### src/rtl/sipo_piso_pkg.sv
// Shared definitions for the PISO/SIPO serial shift link.
package sipo_piso_pkg;

  localparam int unsigned DefDSize = 4;

  typedef enum logic {
    StEmpty = 1'b0,
    StFull  = 1'b1
  } hold_state_e;

  function automatic int unsigned cnt_width(input int unsigned d_size);
    return $clog2(d_size);
  endfunction

endpackage

### src/rtl/sipo_out_hold.sv
// Valid/ready output holding register; flags a completed word dropped while full.
module sipo_out_hold
  import sipo_piso_pkg::*;
#(
  parameter int unsigned D_SIZE = DefDSize
) (
  input  logic              clk,
  input  logic              rst_n,
  input  logic              load,
  input  logic [D_SIZE-1:0] word,
  input  logic              ready,
  output logic [D_SIZE-1:0] data,
  output logic              valid,
  output logic              overrun_set
);

  hold_state_e       state_q, state_d;
  logic [D_SIZE-1:0] data_q, data_d;

  always_comb begin
    state_d     = state_q;
    data_d      = data_q;
    overrun_set = 1'b0;
    unique case (state_q)
      StEmpty: begin
        if (load) begin
          state_d = StFull;
          data_d  = word;
        end
      end
      StFull: begin
        if (load) begin
          // Simultaneous accept frees the slot for the new word.
          if (ready) data_d = word;
          else       overrun_set = 1'b1;
        end else if (ready) begin
          state_d = StEmpty;
        end
      end
      default: state_d = StEmpty;
    endcase
  end

  always_ff @(posedge clk or negedge rst_n) begin
    if (!rst_n) begin
      state_q <= StEmpty;
      data_q  <= '0;
    end else begin
      state_q <= state_d;
      data_q  <= data_d;
    end
  end

  assign data  = data_q;
  assign valid = (state_q == StFull);

endmodule

### src/rtl/sipo_shift_rx.sv
// Serial-in parallel-out receiver: assembles D_SIZE-bit words from a serial stream
// and presents them through a valid/ready holding register.
module sipo_shift_rx
  import sipo_piso_pkg::*;
#(
  parameter int unsigned D_SIZE    = DefDSize,
  parameter bit          LSB_FIRST = 1'b1
) (
  input  logic              clk,
  input  logic              rst_n,
  input  logic              en_in,
  input  logic              serial_in,
  input  logic              sync_in,
  output logic [D_SIZE-1:0] parallel_out,
  output logic              out_valid,
  input  logic              out_ready,
  output logic              busy,
  output logic              overrun
);

  localparam int unsigned    CntW = cnt_width(D_SIZE);
  localparam logic [CntW-1:0] Last = CntW'(D_SIZE - 1);

  logic [D_SIZE-1:0] sh_q, sh_d, sh_base, sh_shifted;
  logic [CntW-1:0]   cnt_q, cnt_d;
  logic              busy_q;
  logic              overrun_q, overrun_d;
  logic              word_done;
  logic              overrun_set;

  // A sync edge shifts into a cleared register so the sampled bit starts a new word.
  assign sh_base = sync_in ? '0 : sh_q;

  if (LSB_FIRST) begin : g_lsb_first
    assign sh_shifted = {serial_in, sh_base[D_SIZE-1:1]};
  end else begin : g_msb_first
    assign sh_shifted = {sh_base[D_SIZE-2:0], serial_in};
  end

  assign word_done = en_in && !sync_in && (cnt_q == Last);

  always_comb begin
    sh_d      = sh_q;
    cnt_d     = cnt_q;
    overrun_d = overrun_q | overrun_set;
    if (sync_in) begin
      sh_d      = en_in ? sh_shifted : '0;
      cnt_d     = en_in ? CntW'(1) : '0;
      overrun_d = 1'b0;
    end else if (en_in) begin
      sh_d  = sh_shifted;
      cnt_d = (cnt_q == Last) ? '0 : cnt_q + CntW'(1);
    end
  end

  always_ff @(posedge clk or negedge rst_n) begin
    if (!rst_n) begin
      sh_q      <= '0;
      cnt_q     <= '0;
      busy_q    <= 1'b0;
      overrun_q <= 1'b0;
    end else begin
      sh_q      <= sh_d;
      cnt_q     <= cnt_d;
      busy_q    <= (cnt_d != '0);
      overrun_q <= overrun_d;
    end
  end

  sipo_out_hold #(
    .D_SIZE (D_SIZE)
  ) u_out_hold (
    .clk         (clk),
    .rst_n       (rst_n),
    .load        (word_done),
    .word        (sh_d),
    .ready       (out_ready),
    .data        (parallel_out),
    .valid       (out_valid),
    .overrun_set (overrun_set)
  );

  assign busy    = busy_q;
  assign overrun = overrun_q;

endmodule

### config.mk
export PLATFORM = ihp-sg13g2
export DESIGN_NAME = sipo_shift_rx
export DESIGN_NICKNAME = d
export VERILOG_FILES = /design/src/rtl/sipo_piso_pkg.sv /design/src/rtl/sipo_out_hold.sv /design/src/rtl/sipo_shift_rx.sv
export SDC_FILE = /design/constraint.sdc
export NUM_CORES = 1
export LEC_CHECK = 0
export BUFFER_PORTS_ARGS = -buffer_cell sg13g2_buf_2
export CORE_AREA = 20 20 83 86
export DETAILED_ROUTE_END_ITERATION = 12
export DIE_AREA = 0 0 103 106
export GPL_TIMING_DRIVEN = 0
export PLACE_DENSITY_LB_ADDON = 0.15
export RECOVER_POWER = 50
export SLEW_MARGIN = 20
export SYNTH_ARGS = -nofsm -noshare
export SYNTH_HDL_FRONTEND = slang
export SYNTH_SLANG_ARGS = --single-unit
### constraint.sdc
create_clock -name clk -period 1.8 [get_ports clk]
set_clock_uncertainty 0.2 [all_clocks]
set_input_delay 0.27 -clock clk [delete_from_list [all_inputs] [get_ports clk]]
set_output_delay 0.27 -clock clk [all_outputs]
set_load 0.05 [all_outputs]
==> flow_summary.toml, run 1 <==
[global_routing]
grt_usage = 0.0226
grt_max_degree = 9
grt_first_pass_wirelength_mm = 2.48
grt_overflow = 0
grt_antenna_before_repair = 0
grt_pass1_vias = 420

[setup_path]
r2r-start = "cnt_q[1]"
critPathArrivalTime_ns = 0.98
slowest_stage = "nor3_2"
path_class = "reg -> reg"
crit_fanout = 4
crit_chain = "nand3_1, nor3_2, mux2_1"
slowest_delay_ns = 0.23
worstSetupEndpointType = "flip-flop"
worstRegToRegCells = 3
critPathRequiredTime_ns = 1.66
worstSetupStartpointType = "flip-flop"
r2r-end = "u_out_hold.data[0]"
reg2reg_slack_ns = 0.68

[placement]
dp_slack_ns = 0.557
postPlaceCellArea_um2 = 1100
placed_cells = 61
hpwlAfterDp_mm = 1.23
port_buffers = 11
gp_congestion = 0.494

[sta]
drv_fanout = 0
rsz0062_at_grt = "false"
hold_violations = 0
layout_setup_ws_ns = 0.684
slew_viol_final = 0
worst_slew_pin_slew_ns = 0.238
fmax_mhz = 896
tns_ns = 0
slew_headroom = 0.905
post-route-period-util = 0.620
holdWs_ns = 0.0710
setup_violations = 0
final.min_clock_period_ns = 1.12

[run]
drv_cap = 0

[synth]
synth.most_common_cell = "dfrbpq_1"
synth_area_um2 = 973
synth_common_cells = "dfrbpq_1 (13), nand2b_1 (6), nand2_1 (5)"
synth_nets = 52
seq_area_frac_synth = 0.655
synth_top_area_share = 0.655
synth_top_area_cell = "dfrbpq_1"
avgSynthCellArea_um2 = 21.1
synth_cells = 46
yosysUniqueCellTypes = 13
ys.flop_type = "dfrbpq_1"
yosys_warnings = 1
synth-seq-cells = 13
yosys-top-cells-area = "dfrbpq_1 (65%), mux2_1 (7.5%), nand2b_1 (5.6%)"

[clock_tree]
clk_latency_ns = 0.18
cts.repair.resized = 0
post-cts-setup-buffer-count = 0
path_clk_slew_ns = 0.08
cts.sinks = 13
tritoncts = "done"
cts_root_buf = "buf_2"
cts_hold_buf = 0
clockBufferDepth = 2
cts.htree.levels = 1
numCtsBuffers = 3

[power_and_ir_drop]
vdd_ir_drop_max_mv = 3.03
power_leakage_uw = 0.167
power_density_nw_per_um2 = 534

[outcome]
status = "finished, final reports clean"

[floorplan]
die_w_um = 103
rows = 16
dieArea_um2 = 10900
io_pins = 13
taps = 0
core_um2 = 3770
initial_core_util = 0.258
die_y_um = 106

[finish]
area_growth_pct = 16.0
ff_latch_area_um2 = 637
multi_input_area_um2 = 307
fin_area_um2 = 1130
drive_above_1_share = 0.215
final_cells = 65
diodes = 0
final_nets = 72
fillCellCount = 265

[drt]
ant_nets = 0
vias_per_cell = 5.60
drc = 0
dr_total_vias = 364
routedWlPerCell_um = 24.2
drt_wl_total_mm = 1.57
drtIter0Drc = 18
drt_pass1_iterations = 4

[worst_hold_path]
min_path_type = "in -> reg"
min_delay_path_depth = 3
min_to = "sh_q[3]"
hold_start = "serial_in"
[cells in the final DEF (no fill, tap or decap)]
cell type / n
buf_1: 7
a21oi_1: 3
buf_2: 13
xor2_1: 2
nor3_2: 1
o21ai_1: 4
nor2b_1: 2
nand2b_1: 6
dfrbpq_1: 13
nand3_1: 1
nor2_1: 1
mux2_1: 4
inv_1: 3
nand2_1: 5
[flip-flops by register name (all words and copies together) (netlist names)]
register / count
u_out_hold.data: 4
busy: 1
overrun: 1
cnt_q: 2
u_out_hold.valid: 1
sh_q: 4
[cells by family (layout without fill, tap and decap cells)]
family | Yosys count | in the layout | synth area share
AOI/OAI and AO/OA | 7 | 7 | 0.0653
xor gates and xnor gates | 2 | 2 | 0.0299
buffers and inverters | 4 | 23 | 0.0299
DFF | 13 | 13 | 0.655
muxes | 4 | 4 | 0.0746
and+or+nand+nor | 16 | 16 | 0.146
[final cells by class]
cell class | instances | share of cell area
Clock buffer | 3 | 0.0241
Buffer | 2 | 0.0129
Sequential cell | 13 | 0.564
Timing Repair Buffer | 15 | 0.113
Multi-Input combinational cell | 29 | 0.272
Clock inverter | 1 | 0.00482
Inverter | 2 | 0.00965
[through the flow]
| stage | total power (uW) | utilization |
|---|---|---|
| after floorplan | 489 | - |
| after global placement | 514 | 0.284 |
| after detailed placement | 517 | 0.292 |
| after CTS | 608 | 0.300 |
| after global routing | 623 | 0.299 |
| final | 602 | 0.299 |
[critical path: cells and delay by family, from the launching register on]
kind | cells | cell delay (ns)
muxes | 1 | 0.21
and+or+nand+nor | 2 | 0.38
DFF | 1 | 0.22
[layer usage]
layer,vias to the layer above,wire length (um),global-route usage,share of wire
Metal5,-,0,0,0
Metal1,197,-,-,-
Metal3,0,792,0.0434,0.50
Metal4,0,0,0,0
Metal2,167,782,0.0474,0.50
[report_power, final]
part / internal [uW] / switching [uW]
Clock: 35.3 / 61.7
Combinational: 27.7 / 50.5
Sequential: 419 / 7.39
[how the worst max path moves through the flow]
stage	startpoint	end	slack (ns)	cells after the start
finish	cnt_q[1]	u_out_hold.data[0]	0.68	3
global route	cnt_q[1]	u_out_hold.data[3]	0.59	3
CTS	cnt_q[1]	u_out_hold.data[1]	0.67	3
detailed placement	en_in	u_out_hold.data[1]	0.56	4
global placement	en_in	u_out_hold.data[3]	0.55	4
floorplan	u_out_hold.valid	u_out_hold.data[0]	0.73	3
Note: power is estimated with default switching activity, not from simulation.
==> run 2: changes to the inputs <==
- clock period: 1.8 -> 1.1 ns (I/O delays scaled with it)
==> flow_summary.toml, run 2 (synthesis results as in run 1) <==
[outcome]
status = "finished, final reports clean"

[drt]
metal3_wirelength_um = 798
routedWlPerCell_um = 23.4
drt_wl_total_mm = 1.64
dr_total_vias = 378
drc = 0
ant_nets = 0
drtIter0Drc = 24
drt_pass1_iterations = 4
route.metal4.wl_um = 6
wl_metal2_um = 833
vias_per_cell = 5.40

[global_routing]
grtUsagemetal2 = 0.0497
metal3_usage = 0.0434
grt_pass1_vias = 433
grt_util_metal4 = 0
grt_max_degree = 9
grt_usage = 0.0231
grt_first_pass_wirelength_mm = 2.56
grt_antenna_before_repair = 0
grt_overflow = 0
top_usage_layer = "Metal2"

[setup_path]
crit_fanout = 2
critPathArrivalTime_ns = 0.91
worstSetupStartpointType = "input pin"
path_class = "in -> reg"
worstSetupEndpointType = "flip-flop"
critPathRequiredTime_ns = 0.95

[power_and_ir_drop]
vdd_ir_drop_max_mv = 2.58
fin_total_pwr_uw = 993
clkPwrFrac = 0.158
combPwrFrac = 0.138
switching_share = 0.196
pwr-share-seq = 0.704
power_density_nw_per_um2 = 822
p_switching_uw = 195
p_int_uw = 798
power_leakage_uw = 0.164

[sta]
post-route-period-util = 0.959
slew_viol_final = 0
rsz0062_at_grt = "false"
worst_slew_pin_slew_ns = 0.230
setup_violations = 0
fmax_mhz = 948
slew_headroom = 0.908
hold_violations = 0
final.min_clock_period_ns = 1.06
drv_fanout = 0

[clock_tree]
clockBufferDepth = 2
path_clk_slew_ns = 0.07
cts.repair.resized = 0
cts.sinks = 13
numCtsBuffers = 3
clk_latency_ns = 0.18
cts.htree.levels = 1
tritoncts = "done"
cts_root_buf = "buf_2"

[worst_hold_path]
min_path_type = "in -> reg"

[finish]
final_nets = 77
fillCellCount = 260
fin_util = 0.320
area_growth_pct = 24.3
drive_above_1_share = 0.214
diodes = 0
mostFrequentLayoutCells = "buf_2 (13), dfrbpq_1 (13), buf_1 (8), nand2b_1 (6), nand2_1 (5)"

[run]
drv_cap = 0

[floorplan]
core_um2 = 3770
io_pins = 13
taps = 0
die_y_um = 106
dieArea_um2 = 10900
initial_core_util = 0.258
die_w_um = 103
rows = 16

[placement]
hpwlAfterDp_mm = 1.23
port_buffers = 11
gp_congestion = 0.494
[run 2: power by group through the flow]
| stage | registers (uW) | logic (uW) | clock network, uW |
|---|---|---|---|
| floorplan | 759 | 40.3 | 0 |
| global placement | 713 | 129 | 0 |
| detailed placement | 713 | 132 | 0 |
| CTS | 699 | 142 | 163 |
| global route | 700 | 151 | 179 |
| finish | 699 | 138 | 156 |
[run 2: critical path: stages]
cell and delay (ns):
buf_2 0.06, dlygate4sd3_1 0.38, nand2b_1 0.11, o21ai_1 0.10
nor2b_1 0.10
[run 2: routing by layer]
metal / share of wire / up-vias
Metal1: - / 208
Metal2: 0.51 / 168
Metal3: 0.49 / 2
Metal4: 0.0037 / 0
Metal5: 0 / -
[run 2: per-stage QoR]
stage               worst slack, ns  TNS, ns  hold slack, ns  area [um^2]  cells
finish                       0.0450        0          0.0881         1210     70
global route                 0.0218        0          0.0972         1210     70
CTS                          0.0143        0          0.0129         1210     69
detailed placement          -0.0378   -0.139           0.110         1100     61
global placement            -0.0461   -0.174           0.104         1070     57
floorplan                    0.0302        0          0.0620          973     46
[run 2: path summary, 6_finish.rpt]
path | startpoint | to | slack [ns] | cells past startpoint
max | out_ready | overrun | 0.04 | 5
min | en_in | u_out_hold.valid | 0.09 | 4
max reg2reg | cnt_q[0] | u_out_hold.data[1] | 0.07 | 4
min reg2reg | sh_q[0] | sh_q[0] | 0.12 | 2
max in group asynchronous | rst_n | busy | 0.45 | 2
min in group asynchronous | rst_n | cnt_q[1] | 0.14 | 2
[run 2: timing repair]
item | CTS | global route
pin swaps | 1 | 1
endpoints found under the setup margin | 4 | 4
setup buffers | 1 | 1
hold buffers | 3 | 0
hold endpoints to repair | 2 | 0
[run 2: area by class of cell]
cell class / count / area (um^2) / area share
buffer: 2 / 16.3 / 0.0135
timing repair buffer: 20 / 205 / 0.170
multi-input combinational: 29 / 307 / 0.254
clock buffer: 3 / 27.2 / 0.0225
inverter: 2 / 10.9 / 0.00901
clock inverter: 1 / 5.44 / 0.00450
sequential: 13 / 637 / 0.527
==> run 3: changes to the inputs <==
- RECOVER_POWER: 50 -> not set
==> flow_summary.toml, run 3 (synthesis results as in run 1) <==
[outcome]
status = "finished, final reports clean"

[finish]
final_cells = 70
multi_input_area_um2 = 307
fin_util = 0.322
drive_above_1_share = 0.257
ff_latch_area_um2 = 637
layout_commonest_cell = "buf_2"
final_nets = 77
fillCellCount = 257
diodes = 0
area_growth_pct = 24.8
mostFrequentLayoutCells = "buf_2 (16), dfrbpq_1 (13), nand2b_1 (6), nand2_1 (5), buf_1 (5)"

[clock_tree]
clockBufferDepth = 2
path_clk_slew_ns = 0.07
cts_root_buf = "buf_2"
cts.htree.levels = 1
cts.sinks = 13
clk_latency_ns = 0.18
cts.repair.resized = 0
numCtsBuffers = 3
tritoncts = "done"

[sta]
hold_violations = 0
layout_setup_ws_ns = 0.0466
setup_violations = 0
slew_viol_final = 0
holdWs_ns = 0.0727
fmax_mhz = 949
slew_headroom = 0.908
worst_slew_pin_slew_ns = 0.230
rsz0062_at_grt = "false"
post-route-period-util = 0.958
final.min_clock_period_ns = 1.05
tns_ns = 0
drv_fanout = 0

[setup_path]
r2r-end = "u_out_hold.data[1]"
worstSetupEndpoint = "overrun"
path_class = "in -> reg"
worstSetupStartpointType = "input pin"
critPathRequiredTime_ns = 0.95
crit_fanout = 2
reg2reg_slack_ns = 0.07
slowest_stage = "dlygate4sd3_1"
worstSetupEndpointType = "flip-flop"
crit_start = "out_ready"
crit_chain = "buf_2, dlygate4sd3_1, nand2b_1, o21ai_1, nor2b_1"
worstRegToRegCells = 4
r2r-start = "cnt_q[1]"
slowest_delay_ns = 0.38
critPathArrivalTime_ns = 0.91

[drt]
drtIter0Drc = 23
drt_pass1_iterations = 4
dr_total_vias = 374
vias_per_cell = 5.34
ant_nets = 0
routedWlPerCell_um = 23.4
drt_wl_total_mm = 1.64
drc = 0

[power_and_ir_drop]
vdd_ir_drop_max_mv = 2.58
clkPwrFrac = 0.159
switching_share = 0.198
p_int_uw = 799
pwr-share-seq = 0.702
power_density_nw_per_um2 = 821
power_leakage_uw = 0.164
p_switching_uw = 197
combPwrFrac = 0.139

[floorplan]
core_um2 = 3770
initial_core_util = 0.258
dieArea_um2 = 10900
die_y_um = 106
die_w_um = 103
io_pins = 13
taps = 0
rows = 16

[global_routing]
grt_usage = 0.0231
grt_pass1_vias = 433
grt_overflow = 0
grt_max_degree = 9
grt_antenna_before_repair = 0
grt_first_pass_wirelength_mm = 2.56

[placement]
dp_slack_ns = -0.0378
port_buffers = 11
placed_cells = 61
hpwlAfterDp_mm = 1.23
gp_congestion = 0.494

[run]
drv_cap = 0

[worst_hold_path]
min_path_type = "in -> reg"
hold_start = "en_in"
-- run 3: cell type report --
type | count | share of cell area
multi-input cells | 29 | 0.253
clock buffers | 3 | 0.0224
flip-flops and latches | 13 | 0.525
plain buffers | 2 | 0.0149
inverters | 2 | 0.00897
clock inverters | 1 | 0.00448
repair buffers | 20 | 0.172
-- run 3: through the flow --
stage               cell area [um^2]  total power [uW]
finish                          1210               996
CTS                             1210              1000
global placement                1070               842
global route                    1210              1030
detailed placement              1100               846
floorplan                        973               799
-- run 3: layer usage --
| metal | global-route usage | wire [um] | vias to the layer above |
|---|---|---|---|
| Metal1 | - | - | 208 |
| Metal2 | 0.0497 | 841 | 166 |
| Metal3 | 0.0434 | 799 | 0 |
| Metal4 | 0 | 0 | 0 |
| Metal5 | 0 | 0 | - |
-- run 3: worst min path at each step --
| stage | cells past startpoint | slack, ns | endpoint |
|---|---|---|---|
| floorplan | 0 | 0.06 | busy |
| global placement | 2 | 0.10 | sh_q[0] |
| detailed placement | 2 | 0.11 | u_out_hold.valid |
| CTS | 3 | 0.01 | u_out_hold.valid |
| global route | 4 | 0.09 | sh_q[0] |
| finish | 4 | 0.07 | sh_q[0] |
-- run 3: power groups by stage --
stage | registers (uW) | logic, uW | clock network [uW]
after floorplan | 759 | 40.3 | 0
after global placement | 713 | 129 | 0
after detailed placement | 713 | 132 | 0
after CTS | 699 | 142 | 163
after global routing | 700 | 152 | 179
final | 699 | 139 | 158
-- run 3: critical path, delay by kind of cell --
kind            cells  cell delay, ns
simple gates        2            0.21
compound gates      1            0.10
buf+inv             2            0.44
-- run 3: timing repair --
item	CTS	global route
endpoints found under the hold margin	2	0
setup buffers	1	1
setup endpoints to repair	4	4
pin swaps	1	1
hold buffers	3	0
